`config.mk`:
```
export PLATFORM = asap7
export DESIGN_NAME = smc_stream
export DESIGN_NICKNAME = d
export VERILOG_FILES = /design/src/rtl/smc_stream.sv
export SDC_FILE = /design/constraint.sdc
export NUM_CORES = 1
export LEC_CHECK = 0
export BUFFER_PORTS_ARGS = -buffer_cell BUFx2_ASAP7_75t_R
export CORE_AREA = 1.2 1.2 20.7 19
export CORNER = BC
export DETAILED_ROUTE_END_ITERATION = 8
export DIE_AREA = 0 0 21.9 20.2
export PLACE_DENSITY = 0.56
export SYNTH_ARGS = -nofsm -noshare
export SYNTH_HDL_FRONTEND = slang
export SYNTH_SLANG_ARGS = --single-unit
```
`constraint.sdc`:
```
# times in ps, capacitances in fF
create_clock -name clk -period 970 [get_ports clk]
set_input_delay 194 -clock clk [delete_from_list [all_inputs] [get_ports clk]]
set_output_delay 194 -clock clk [all_outputs]
set_load 0.5 [all_outputs]
```
`src/rtl/smc_stream.sv`:
```
// smc_stream - frame-based MOSFET calculator.
//   Accepts N devices (W, V_GS, V_DS), one per accepted beat. Each device is
//   turned into I_D or g_m, inserted into a descending sort array, and once the
//   frame is complete a sum (g_m) or 3/4/5-weighted sum (I_D) of the largest
//   or smallest three values is emitted with a one-cycle strobe.
// Ports:
//   clk, rst_n         clock (rising edge), synchronous active-low reset
//   in_valid           beat valid; accepted in IDLE/LOAD only
//   mode[1:0]          [0] 1=I_D 0=g_m, [1] 1=largest 3 0=smallest 3 (first beat)
//   W, V_GS, V_DS      device parameters, DW bits each
//   out_valid, out_n   result strobe and result (0 when not valid)
// Optional macro SMC_OUT_IDX_EN adds out_idx[3:0]: arrival index of s0 (top
// mode) or of the smallest device (bottom mode), lowest index on ties.
module smc_stream #(
    parameter int N  = 6,
    parameter int DW = 3
) (
    input  logic            clk,
    input  logic            rst_n,
    input  logic            in_valid,
    input  logic [1:0]      mode,
    input  logic [DW-1:0]   W,
    input  logic [DW-1:0]   V_GS,
    input  logic [DW-1:0]   V_DS,
    output logic            out_valid,
    output logic [3*DW+4:0] out_n
`ifdef SMC_OUT_IDX_EN
    ,
    output logic [3:0]      out_idx
`endif
);
    localparam int VW = 3 * DW + 1;
    localparam int OW = VW + 4;
    localparam int CW = 5;

    typedef enum logic [1:0] {S_IDLE, S_LOAD, S_DRAIN, S_OUT} state_t;

    function automatic logic [VW-1:0] dev_value(input logic is_id, input logic [DW-1:0] w,
                                                input logic [DW-1:0] vgs, input logic [DW-1:0] vds);
        logic [VW-1:0] wv, gv, dv, vov, prod;
        wv  = VW'(w);
        gv  = VW'(vgs);
        dv  = VW'(vds);
        vov = gv - VW'(1);
        if (vgs == '0)
            prod = '0;
        else if (gv > dv + VW'(1))
            prod = is_id ? wv * dv * ((vov << 1) - dv) : (wv << 1) * dv;
        else
            prod = is_id ? wv * vov * vov : (wv << 1) * vov;
        return prod / VW'(3);
    endfunction

    function automatic logic [OW-1:0] combine(input logic weighted, input logic [VW-1:0] a,
                                              input logic [VW-1:0] b, input logic [VW-1:0] c);
        logic [OW-1:0] ea, eb, ec;
        ea = OW'(a);
        eb = OW'(b);
        ec = OW'(c);
        if (weighted)
            return (ea << 1) + ea + (eb << 2) + (ec << 2) + ec;
        return ea + eb + ec;
    endfunction

    state_t          state_q, state_d;
    logic [CW-1:0]   cnt_q, cnt_d;
    logic            drn_q, drn_d;
    logic [1:0]      mode_q, mode_d;
    logic            vld_p0_q, vld_p0_d, vld_p1_q, vld_p1_d;
    logic [DW-1:0]   w_p0_q, w_p0_d, vgs_p0_q, vgs_p0_d, vds_p0_q, vds_p0_d;
    logic [VW-1:0]   val_p1_q, val_p1_d;
    logic [N-1:0]    occ_q, occ_d;
    logic [VW-1:0]   sv_q [N];
    logic [VW-1:0]   sv_d [N];
    logic            out_valid_q, out_valid_d;
    logic [OW-1:0]   out_n_q, out_n_d;
    logic            accept, first;
    logic [N-1:0]    take;
    logic [VW-1:0]   s0, s1, s2;
`ifdef SMC_OUT_IDX_EN
    logic [3:0]      idx_p0_q, idx_p0_d, idx_p1_q, idx_p1_d;
    logic [3:0]      sidx_q [N];
    logic [3:0]      sidx_d [N];
    logic [3:0]      out_idx_q, out_idx_d;
`endif

    always_comb begin
        accept  = in_valid && (state_q == S_IDLE || state_q == S_LOAD);
        first   = in_valid && (state_q == S_IDLE);
        state_d = state_q;
        cnt_d   = cnt_q;
        drn_d   = drn_q;
        mode_d  = mode_q;
        case (state_q)
            S_IDLE: if (in_valid) begin
                state_d = S_LOAD;
                cnt_d   = CW'(1);
                mode_d  = mode;
            end
            S_LOAD: if (in_valid) begin
                if (cnt_q == CW'(N - 1)) begin
                    state_d = S_DRAIN;
                    cnt_d   = '0;
                    drn_d   = 1'b0;
                end else begin
                    cnt_d = cnt_q + CW'(1);
                end
            end
            S_DRAIN: begin
                drn_d = 1'b1;
                if (drn_q) state_d = S_OUT;
            end
            default: state_d = S_IDLE;
        endcase

        // Stage p0: capture the accepted beat.
        vld_p0_d = accept;
        w_p0_d   = W;
        vgs_p0_d = V_GS;
        vds_p0_d = V_DS;
`ifdef SMC_OUT_IDX_EN
        idx_p0_d = first ? 4'd0 : cnt_q[3:0];
        idx_p1_d = idx_p0_q;
`endif

        // Stage p1: per-device value.
        vld_p1_d = vld_p0_q;
        val_p1_d = dev_value(mode_q[0], w_p0_q, vgs_p0_q, vds_p0_q);

        // Stage p2: insert into the sort array. take[i] marks slots at or
        // below the insertion point; strict '<' keeps earlier ties above.
        for (int i = 0; i < N; i++)
            take[i] = !occ_q[i] || (sv_q[i] < val_p1_q);
        sv_d  = sv_q;
        occ_d = occ_q;
`ifdef SMC_OUT_IDX_EN
        sidx_d = sidx_q;
`endif
        if (first) begin
            occ_d = '0;
        end else if (vld_p1_q) begin
            if (take[0]) begin
                sv_d[0]  = val_p1_q;
                occ_d[0] = 1'b1;
`ifdef SMC_OUT_IDX_EN
                sidx_d[0] = idx_p1_q;
`endif
            end
            for (int i = 1; i < N; i++) begin
                if (take[i]) begin
                    occ_d[i] = take[i-1] ? occ_q[i-1] : 1'b1;
                    sv_d[i]  = take[i-1] ? sv_q[i-1] : val_p1_q;
`ifdef SMC_OUT_IDX_EN
                    sidx_d[i] = take[i-1] ? sidx_q[i-1] : idx_p1_q;
`endif
                end
            end
        end

        // Stage out: select three entries and form the result.
        if (mode_q[1]) begin
            s0 = sv_q[0];
            s1 = sv_q[1];
            s2 = sv_q[2];
        end else begin
            s0 = sv_q[N-3];
            s1 = sv_q[N-2];
            s2 = sv_q[N-1];
        end
        out_valid_d = (state_q == S_OUT);
        out_n_d     = (state_q == S_OUT) ? combine(mode_q[0], s0, s1, s2) : '0;
`ifdef SMC_OUT_IDX_EN
        // Equal values sit in arrival order, so the topmost copy of the
        // minimum is the earliest arrival.
        out_idx_d = sidx_q[0];
        if (!mode_q[1]) begin
            out_idx_d = sidx_q[N-1];
            for (int i = N - 1; i >= 0; i--)
                if (sv_q[i] == sv_q[N-1]) out_idx_d = sidx_q[i];
        end
        if (state_q != S_OUT) out_idx_d = '0;
`endif
    end

    always_ff @(posedge clk) begin
        if (!rst_n) begin
            state_q     <= S_IDLE;
            cnt_q       <= '0;
            drn_q       <= 1'b0;
            mode_q      <= '0;
            vld_p0_q    <= 1'b0;
            vld_p1_q    <= 1'b0;
            occ_q       <= '0;
            out_valid_q <= 1'b0;
            out_n_q     <= '0;
            for (int i = 0; i < N; i++) sv_q[i] <= '0;
`ifdef SMC_OUT_IDX_EN
            out_idx_q   <= '0;
            for (int i = 0; i < N; i++) sidx_q[i] <= '0;
`endif
        end else begin
            state_q     <= state_d;
            cnt_q       <= cnt_d;
            drn_q       <= drn_d;
            mode_q      <= mode_d;
            vld_p0_q    <= vld_p0_d;
            vld_p1_q    <= vld_p1_d;
            occ_q       <= occ_d;
            out_valid_q <= out_valid_d;
            out_n_q     <= out_n_d;
            sv_q        <= sv_d;
`ifdef SMC_OUT_IDX_EN
            out_idx_q   <= out_idx_d;
            sidx_q      <= sidx_d;
`endif
        end
    end

    always_ff @(posedge clk) begin
        w_p0_q   <= w_p0_d;
        vgs_p0_q <= vgs_p0_d;
        vds_p0_q <= vds_p0_d;
        val_p1_q <= val_p1_d;
`ifdef SMC_OUT_IDX_EN
        idx_p0_q <= idx_p0_d;
        idx_p1_q <= idx_p1_d;
`endif
    end

    assign out_valid = out_valid_q;
    assign out_n     = out_n_q;
`ifdef SMC_OUT_IDX_EN
    assign out_idx   = out_idx_q;
`endif

endmodule

```
Word-level counts from Yosys, hierarchy flattened
Cells that the tools add are included.
{ "totals": {"register_bits": 112, "inputBits": 14} }
{ "classes": {"n_addsub": 10, "multipliers": 6, "div": 1, "order_cmp": 7, "n_eq_ne": 8, "n_mux": 32, "bitwise": 2, "n_reduce_logical": 37} }
{ "op_table": {"columns": ["cell", "n"], "rows": [
  ["$mux 10", 12],
  ["$lt 10x10->1", 6],
  ["$mux 14", 2],
  ["$add 11x10->12", 2],
  ["$reduce_and 3->1", 8],
  ["$reduce_and 2->1", 8],
  ["$mux 5", 3],
  ["$add 13x12->14", 1],
  ["$add 14x10->14", 1],
  ["$add 12x12->13", 1],
  ["$mul 3x3->6", 2],
  ["$add 10x10->11", 1],
  ["$div 10x2->10 const B", 1],
  ["$mul 3x10->9", 1],
  ["$mul 7x6->10", 1],
  ["$mul 8x4->10", 1],
  ["$pmux 5 s2", 1],
  ["$mul 4x4->8", 1],
  ["$mux 1", 8],
  ["$mux 2", 4],
  ["$logic_or 1x1->1", 7],
  ["$logic_not 1->1", 6],
  ["$ne 2x2->1 const B", 3],
  ["$pmux 2 s3", 1],
  ["other kinds (17)", 21]
]} }

Logic depth before layout (Yosys ltp)
Gate-level depths: netlist of the first run.
{ "depth": {"ltp_word": 7, "depth_mapped": 30, "mapped_depth_nobuf": 28} }

Worst setup path before layout of the first run
No wires, ideal clock.
{ "synth_path": {"path_kind": "reg2reg", "start": "reg vgs_p0_q[0]", "end": "reg val_p1_q[0]", "setup_time_ps": 11.5, "arrival_ps": 748.6, "path_slack_ps": 209.9, "stages_incl_launch_ff": 28, "path_buffers": 3, "path_cell_list": "DFFHQNx1 BUFx2 BUFx2 BUFx2 XOR2x2 FAx1 AND2x2 FAx1 INVx1 FAx1 INVx1 FAx1 INVx1 FAx1 NOR2x1 FAx1 INVx1 OR3x1 AO221x1 OA31x2 AND5x1 OR3x2 AO22x2 OA211x2 AOI21x1 AND4x2 AND3x1 NOR3x1"} }
{ "synth_via": {"elab_chain_cells": 7} }
{ "synth_rtl": {"columns": ["element", "line_no", "text"], "rows": [
  ["start, declared", "70", "logic [DW-1:0] w_p0_q, w_p0_d, vgs_p0_q, vgs_p0_d, vds_p0_q, vds_p0_d;"],
  ["start signal, assigned", "221", "vgs_p0_q <= vgs_p0_d;"],
  ["$sub 3x1->4", "44", "vov = gv - VW'(1);"],
  ["$mul 4x4->8 or $sub 5x4->6 (tied branches)", "50, 48", null],
  ["$mul 8x4->10 or $mul 7x6->10 (tied branches)", "50, 48", null],
  ["$mux 10, on equally long branches", "50, 48", null],
  ["$mux 10", "47", "else if (gv > dv + VW'(1))"],
  ["$mux 10 *", "45", "if (vgs == '0)"],
  ["$div 10x2->10 *", "51", "return prod / VW'(3);"],
  ["named net val_p1_d[0]", "71", "logic [VW-1:0] val_p1_q, val_p1_d;"],
  ["end signal, assigned", "223", "val_p1_q <= val_p1_d;"],
  ["end, declared", "71", null]
]} }
Mark *: on every way through the listed nets, which the timed path passes. The rest lies on a longest branch.
A chain may end at the register's enable or synchronous reset.

Final worst setup path of the first run
{ "layout_path": {"start": "reg w_p0_q[2]", "end": "reg val_p1_q[0]"} }
{ "layout_via": {"elab_chain_cells": 6} }
{ "layout_rtl": {"columns": ["element", "line_no", "text"], "rows": [
  ["start, declared", "70", null],
  ["start signal, assigned", "220", "w_p0_q <= w_p0_d;"],
  ["$mul 4x4->8 or $mul 3x3->6 (tied branches)", "50, 48", null],
  ["$mul 8x4->10 or $mul 7x6->10 (tied branches)", "50, 48", null],
  ["$mux 10, on equally long branches", "50, 48", null],
  ["$mux 10 *", "47", null],
  ["$mux 10 *", "45", null],
  ["$div 10x2->10 *", "51", null],
  ["named net val_p1_d[0]", "71", null]
]} }
Marks and branches as above.

==> flow_summary.yaml, run 1 <==
floorplan:
  ios: 29
  rows: 65
  die_area_um2: 442
  core_area_um2: 341
  die_y_um: 20.2
  floorplan.initialDensity_pct: 34.6
  die_w_um: 21.9
sta:
  finalHoldViolCount: 0
  relSlewSlack_pct: 44.1
  grt_setup_unrepaired: "false"
  worst_pin_slew_ps: 179
  report.final.slew_viol_count: 0
  setup_violations: 0
  setup_tns_ps: 0
  fmax_mhz: 1180
  finalWorstSetupSlack_ps: 122
  timing.final.crit_share_pct: 87.4
  min_period_ps: 848
  skew_ps: 4.35
yosys:
  async_flop_share_pct: 0
  synth_area_leaders: "DFFHQNx1, FAx1, NAND2x1"
  synth_top_area_share_pct: 22.3
  synth_cell_types: 45
  synth.cell_area_um2: 118
  synth.most_common_cell: "INVx1"
  synth_ff_type: "DFFHQNx1"
  postSynthCellCount: 1003
  synth_area_leader_cell: "DFFHQNx1"
  ys_ff_latch: 90
  synth_warnings: 1
  yosysSeqAreaShare_pct: 22.3
  syn_avg_cell_area_um2: 0.118
  ys_top_cells_by_count: "INVx1, NAND2x1, DFFHQNx1, AO21x1, OA211x2"
clock_network:
  ctsHoldBuffers: 0
  cts_tree: "built"
  postCtsSetupBuffers: 0
  clock-root-buffer: "BUFx4"
  cts_max_path_buffers: 2
  cts_resized: 0
  clock-sinks: 90
  h-tree-depth: 3
  numCtsBuffers: 9
  clk_latency_ps: 52
  clkSlewWorstSetupHoldPaths_ps: 25
critical_path:
  r2r_setup_slack_ps: 122
  reg2regPathDepth: 27
  critPathMaxFanout: 27
  crit_required_ps: 1011
  arrival_ps: 889
  crit_path_end_kind: "flip-flop"
  criticalPathCategory: "reg -> reg"
  rr_startpoint: "w_p0_q[2]"
  critPathLaunch: "w_p0_q[2]"
  worst_setup_path_start_kind: "flip-flop"
pwr:
  switching_power_mw: 0.243
  combPwrFrac_pct: 55.5
  p_per_area_mw_per_mm2: 4970
  peakVddDrop_mv: 1.64
  p_clk_share_pct: 17.1
  p_sw_share_pct: 40.3
  p_leak_nw: 82.4
  intPower_mw: 0.360
  seq_power_share_pct: 27.4
placed_design:
  gp_congestion: 0.566
  place_area_um2: 119
  portBuffers: 27
  placedCellCount: 1103
  place_ws_ps: 127
  dp_hpwl_um: 1780
route:
  vias_per_cell: 7.28
  vias: 8143
  routedWlPerCell_um: 2.10
  first_pass_iters: 3
  drc: 0
  ant_nets: 0
  wl_um: 2350
  drt_iter0_drc: 233
worst_hold_path:
  whs_path_depth: 2
  min_from: "vld_p0_q"
  min_path_type: "reg -> reg"
cells_and_area:
  fin_cells: 1119
  syn2layout_area_growth_pct: 3.07
  multiInputGateArea_um2: 80.9
  fillers: 1653
  final_area_um2: 122
  seqCellArea_um2: 26.2
  finish.net_count: 1050
  drive_above_1_share_pct: 34.1
  n_antenna_cell: 0
grt:
  grt_max_degree: 54
  first_global_vias: 7531
  overflow: 0
  grt_pass1_wl_um: 3800
  grt.total_usage_pct: 6.54
status:
  outcome: "finished clean"
job:
  max_cap_violations: 0
## kinds of logic (layout without fill, tap and decap cells)
| family | count (synthesis) | in the layout | synth area share [%] |
|---|---|---|---|
| AO/OA/AOI/OAI | 259 | 259 | 24.7 |
| XOR/XNOR | 39 | 39 | 5.30 |
| adder cells (fa/ha/maj) | 91 | 91 | 13.3 |
| buffers and inverters | 197 | 181 | 9.12 |
| flip-flops | 90 | 90 | 22.3 |
| other | 1 | 3 | 0.0371 |
| AND/OR/NAND/NOR | 326 | 326 | 25.2 |
## cell usage in the layout (no fill, tap or decap), drive strengths merged, types with 3 or more instances in the layout
cell,netlist,layout
INV,134,137
NAND2,97,97
DFFHQN,90,90
AO21,74,74
OA211,71,71
NOR2,60,60
AND2,59,59
FA,52,52
OA21,43,43
BUF,63,43
MAJ,39,39
OR3,38,38
XNOR2,27,27
AOI21,25,25
AND3,22,22
OR2,22,22
OAI21,12,12
XOR2,12,12
NOR3,8,8
OR4,7,7
AO32,6,6
AND4,5,5
NAND3,4,4
AO221,4,4
AOI221,4,4
AO22,4,4
OAI22,3,3
OA31,3,3
AND5,3,3
TIELO,1,3
## stage by stage
stage                     hold slack [ps]  power (mW)  util (%)
after global placement               41.5       0.506      34.9
after CTS                            42.4       0.607      35.6
after floorplan                      41.3       0.485         -
after global routing                 44.0       0.628      35.6
after detailed placement             42.1       0.506      34.9
final                                42.0       0.604      35.6
## power groups by stage
stage                     combinational, mW  sequential [mW]  clock [mW]
after floorplan                       0.319            0.166           0
after global placement                0.335            0.171           0
after detailed placement              0.335            0.171           0
after CTS                             0.336            0.166       0.106
after global routing                  0.351            0.166       0.110
final                                 0.335            0.166       0.103
## worst max-delay path: stages, from the launching register on
cell,delay [ps]
DFFHQNx1,39
BUFx3,32
INVx1,38
OA211x2,41
NOR2x1,11
FAx1,122
AND2x2,46
FAx1,37
INVx1,14
FAx1,38
INVx1,12
FAx1,36
INVx1,12
FAx1,46
NOR2x1,19
FAx1,18
INVx1,14
OR3x1,27
AO221x1,23
OA31x2,21
AND5x1,23
OR3x2,33
AOI22x1,25
AND3x1,33
AOI21x1,11
AND4x2,18
OA211x2,28
NOR3x1,10
## sequential cells by signal, indices dropped and copies added (netlist names)
register and flops:
vgs_p0_q 3, cnt_q 5, val_p1_q 7, mode_q 2
state_q 2, vld_p0_q 1, w_p0_q 3, occ_q 6
vld_p1_q 1, out_n 13, drn_q 1, vds_p0_q 3
sv_q 42, out_valid 1
## final cells by class
type,instances,share of cell area [%]
multi-input cells,715,66.5
flip-flops and latches,90,21.6
inverters,134,4.83
well taps,130,3.12
repair buffers,31,1.91
clock buffers,12,1.33
clock inverters,4,0.564
tie cells,3,0.108
## layer usage
metal	up-vias	part of all wire, %	track usage [%]	wire length [um]
M1	3203	-	-	-
M6	0	0	0	0
M4	16	5.9	1.59	139
M5	0	1.1	1.12	26
M2	4657	45	16.5	1060
M7	-	0	0	0
M3	267	48	12.6	1120
## worst paths after layout
path	to
max	val_p1_q[0]
min	vld_p1_q
max reg2reg	val_p1_q[0]
min reg2reg	vld_p1_q
(Power assumes the default switching activity.)
==> run 2: changes to the inputs <==
==> constraint.sdc (replaced) <==
# times in ps, capacitances in fF
create_clock -name clk -period 785 [get_ports clk]
set_input_delay 157 -clock clk [delete_from_list [all_inputs] [get_ports clk]]
set_output_delay 157 -clock clk [all_outputs]
set_load 0.5 [all_outputs]
==> flow_summary.yaml, run 2 (same netlist as run 1, synthesis figures left out) <==
route:
  wl_um: 2320
  dr_wl_m4_um: 133
  wl_m2_um: 1060
  routedWlPerCell_um: 2.05
  first_pass_iters: 3
  drc: 0
  drt_iter0_drc: 224
  wl_m3_um: 1110
  ant_nets: 0
  vias_per_cell: 7.23
  vias: 8186
sta:
  fmax_mhz: 1360
  finalHoldViolCount: 0
  worst_pin_slew_ps: 138
  grt_setup_unrepaired: "false"
  setup_tns_ps: 0
  holdWs_ps: 41.8
  timing.final.crit_share_pct: 93.9
  skew_ps: 3.57
  min_period_ps: 737
  relSlewSlack_pct: 56.9
  setup_violations: 0
  report.final.slew_viol_count: 0
critical_path:
  crit_path_end_kind: "flip-flop"
  crit_top_cell: "FAx1"
  criticalPathCategory: "reg -> reg"
  critPathMaxFanout: 12
  arrival_ps: 785
  crit_required_ps: 833
  worst_setup_path_start_kind: "flip-flop"
  cp_num_buf_inv: 5
  critPathTopFamily: "simple AND/OR/NAND/NOR gates"
  max_stage_delay_ps: 69
  slowest_stage: "DFFHQNx1"
cells_and_area:
  drive_above_1_share_pct: 35.0
  finish.net_count: 1064
  layout_common_cells: "INVx1, NAND2x1, DFFHQNx1"
  syn2layout_area_growth_pct: 3.78
  fin_cells: 1133
  seqCellArea_um2: 26.2
  final_common_cell: "INVx1"
  multiInputGateArea_um2: 80.9
  regMostFlops: "sv_q"
  n_antenna_cell: 0
  largest_reg_flops: 42
  fillers: 1683
clock_network:
  numCtsBuffers: 9
  clkSlewWorstSetupHoldPaths_ps: 22
  clock-sinks: 90
  cts_max_path_buffers: 2
  clk_latency_ps: 50
  cts_tree: "built"
  h-tree-depth: 3
  clock-root-buffer: "BUFx4"
  cts_resized: 0
worst_hold_path:
  min_path_type: "reg -> reg"
job:
  max_cap_violations: 0
pwr:
  p_leak_nw: 83.1
  peakVddDrop_mv: 1.35
  p_per_area_mw_per_mm2: 6040
floorplan:
  die_w_um: 21.9
  core_area_um2: 341
  rows: 65
  floorplan.initialDensity_pct: 34.6
  ios: 29
  die_area_um2: 442
  die_y_um: 20.2
grt:
  grt_pass1_wl_um: 3800
  grt.total_usage_pct: 6.50
  grt_max_degree: 54
  overflow: 0
  first_global_vias: 7526
placed_design:
  dp_hpwl_um: 1800
  placedCellCount: 1116
  portBuffers: 27
  gp_congestion: 0.559
status:
  outcome: "finished clean"
-- run 2: cell types whose count changed in the layout (fill, tap and decap cells not counted), sizes merged --
cell / before / now
BUF: 43 / 59
CKINVDC: 1 / 0
INV: 137 / 136
-- run 2: power breakdown --
part | switching [mW] | internal, mW | total, mW | leakage, nW
combinational | 0.217 | 0.201 | 0.417 | 67.0
sequential | 0.0145 | 0.188 | 0.203 | 14.6
clock | 0.0631 | 0.0555 | 0.119 | 1.55
-- run 2: cell type report --
class,instances,share of cell area (%)
Inverter,134,4.80
Multi-Input combinational cell,715,66.1
Timing Repair Buffer,45,2.89
Sequential cell,90,21.4
Clock inverter,2,0.155
Tie cell,3,0.107
Tap cell,130,3.10
Clock buffer,14,1.42
-- run 2: routing by layer --
metal | GRT usage (%) | up-vias | part of all wire [%]
M7 | 0 | - | 0
M6 | 0 | 0 | 0
M5 | 1.07 | 0 | 1.1
M4 | 1.53 | 26 | 5.7
M3 | 12.6 | 298 | 48
M2 | 16.4 | 4634 | 45
M1 | - | 3228 | -
-- run 2: final timing paths --
kind,startpoint,endpoint,slack (ps),cells past startpoint
worst max-delay path,vds_p0_q[2],val_p1_q[0],48,28
worst min-delay path,vld_p0_q,vld_p1_q,42,2
worst max register to register,vds_p0_q[2],val_p1_q[0],48,28
worst min register to register,vld_p0_q,vld_p1_q,42,2
-- run 2: through the flow --
stage	worst slack (ps)	total power, mW	utilization [%]	area, um2
5_1_grt	14.3	0.769	35.9	122
2_1_floorplan	24.9	0.599	-	118
3_5_place_dp	16.7	0.627	35.3	120
6_report	48.1	0.739	35.9	122
3_3_place_gp	27.2	0.627	35.3	120
4_1_cts	19.8	0.743	35.8	122
-- run 2: tightest hold or removal path: cells and delay by family, from the launching register on --
kind	cells	cell delay (ps)
buffers and inverters	1	5
DFF	1	36
and+or+nand+nor	1	14
-- run 2: repair_timing --
action,in CTS,in global routing
endpoints found under the setup margin,0,1
hold buffers,0,0
setup buffers,0,1
==> run 3: changes to the inputs <==
--- a/config.mk
+++ b/config.mk
@@ -6,11 +6,11 @@
 export NUM_CORES = 1
 export LEC_CHECK = 0
 export BUFFER_PORTS_ARGS = -buffer_cell BUFx2_ASAP7_75t_R
-export CORE_AREA = 1.2 1.2 20.7 19
+export CORE_AREA = 1.2 1.2 19.4 17.8
 export CORNER = BC
 export DETAILED_ROUTE_END_ITERATION = 8
-export DIE_AREA = 0 0 21.9 20.2
-export PLACE_DENSITY = 0.56
+export DIE_AREA = 0 0 20.6 19
+export PLACE_DENSITY = 0.61
 export SYNTH_ARGS = -nofsm -noshare
 export SYNTH_HDL_FRONTEND = slang
 export SYNTH_SLANG_ARGS = --single-unit
==> flow_summary.yaml, run 3 (same netlist as run 1, synthesis figures left out) <==
route:
  first_pass_iters: 4
  wl_m3_um: 1070
  drc: 0
  vias: 8362
  drt_iter0_drc: 285
  ant_nets: 0
  routedWlPerCell_um: 2.00
  dr_wl_m4_um: 173
  wl_um: 2250
  wl_m2_um: 979
  vias_per_cell: 7.44
floorplan:
  ios: 29
  die_y_um: 19
  floorplan.initialDensity_pct: 40.1
  rows: 60
  die_area_um2: 391
  core_area_um2: 294
  die_w_um: 20.6
clock_network:
  numCtsBuffers: 9
  h-tree-depth: 3
  cts_tree: "built"
  clock-root-buffer: "BUFx4"
  ctsHoldBuffers: 0
  clkSlewWorstSetupHoldPaths_ps: 22
  clk_latency_ps: 50
  cts_max_path_buffers: 2
  clock-sinks: 90
critical_path:
  reg2regPathDepth: 28
  criticalPathCategory: "reg -> reg"
  crit_path_end_kind: "flip-flop"
  max_stage_delay_ps: 69
  arrival_ps: 777
  crit_top_cell: "FAx1"
  worst_setup_path_start_kind: "flip-flop"
  rr_startpoint: "vds_p0_q[2]"
  r2r_setup_slack_ps: 48
  slowest_stage: "DFFHQNx1"
  critPathMaxFanout: 12
  r2r-end: "val_p1_q[0]"
  critPathLaunch: "vds_p0_q[2]"
  crit_required_ps: 825
cells_and_area:
  layout_common_cells: "INVx1, NAND2x1, DFFHQNx1"
  final_util_pct: 41.7
  final_common_cell: "INVx1"
  n_antenna_cell: 0
  largest_reg_flops: 42
  finish.net_count: 1065
  regMostFlops: "sv_q"
  fillers: 1494
  drive_above_1_share_pct: 35.1
  syn2layout_area_growth_pct: 3.88
  final_area_um2: 123
sta:
  timing.final.crit_share_pct: 93.9
  relSlewSlack_pct: 45.9
  fmax_mhz: 1360
  finalHoldViolCount: 0
  min_period_ps: 737
  worst_pin_slew_ps: 173
  finalWorstSetupSlack_ps: 47.8
  setup_tns_ps: 0
  setup_violations: 0
  skew_ps: 3.79
  report.final.slew_viol_count: 0
  grt_setup_unrepaired: "false"
placed_design:
  place_area_um2: 120
  dp_hpwl_um: 1750
  gp_congestion: 0.556
  portBuffers: 27
  place_ws_ps: 27.3
worst_hold_path:
  whs_path_depth: 2
  min_to: "vld_p1_q"
  min_from: "vld_p0_q"
  min_path_type: "reg -> reg"
grt:
  grt.total_usage_pct: 7.04
  grt_max_degree: 54
  first_global_vias: 7425
  grt_pass1_wl_um: 3670
  overflow: 0
pwr:
  peakVddDrop_mv: 1.52
  p_leak_nw: 83.5
  p_per_area_mw_per_mm2: 6160
  total_power_mw: 0.755
status:
  outcome: "finished clean"
job:
  max_cap_violations: 0
-- run 3: changes by cell type in the layout (fill, tap and decap cells not counted), sizes merged --
cell and change:
BUF +2, INV -1
-- run 3: layer usage --
metal	vias up	global-route usage, %	part of all wire (%)
M1	3230	-	-
M2	4697	17.9	43
M3	417	13.6	48
M4	18	1.59	7.7
M5	0	1.12	1.1
M6	0	0	0
M7	-	0	0
-- run 3: layout make-up --
class	count	area, um2	area share, %
inverters	134	5.88	4.80
repair buffers	46	3.63	2.96
clock inverters	1	0.117	0.0952
flip-flops and latches	90	26.2	21.4
clock buffers	15	2.13	1.74
well taps	120	3.50	2.86
tie cells	3	0.131	0.107
multi-input cells	715	80.9	66.0
-- run 3: worst max-delay path by stage --
stage                     slack [ps]  depth (start not counted)          end
after global placement            34                         27  val_p1_q[0]
final                             48                         28  val_p1_q[0]
after global routing              18                         28  val_p1_q[0]
after detailed placement          27                         27  val_p1_q[0]
after floorplan                   25                         27  val_p1_q[0]
after CTS                         30                         27  val_p1_q[0]
-- run 3: worst max-delay path, delay by kind of cell (launching register included) --
family	cells	cell delay, ps
and+or+nand+nor	11	240
adders and majority gates	6	195
AOI/OAI and AO/OA	6	142
buffers and inverters	5	75
DFF	1	69
-- run 3: stage by stage --
step / cells / hold WS (ps)
finish: 1124 / 39.0
global route: 1124 / 40.0
CTS: 1122 / 38.5
detailed placement: 1106 / 41.6
global placement: 1106 / 41.6
floorplan: 1005 / 41.3
-- run 3: power by group --
part	switching (mW)	total [mW]	internal (mW)
Sequential	0.0149	0.203	0.188
Clock	0.0630	0.133	0.0703
Combinational	0.217	0.418	0.201
Total	0.295	0.755	0.460
-- run 3: what timing repair did --
item,CTS,global route
setup buffers,0,2
gates resized for setup,0,0
endpoints found under the hold margin,0,0
endpoints found under the setup margin,0,1
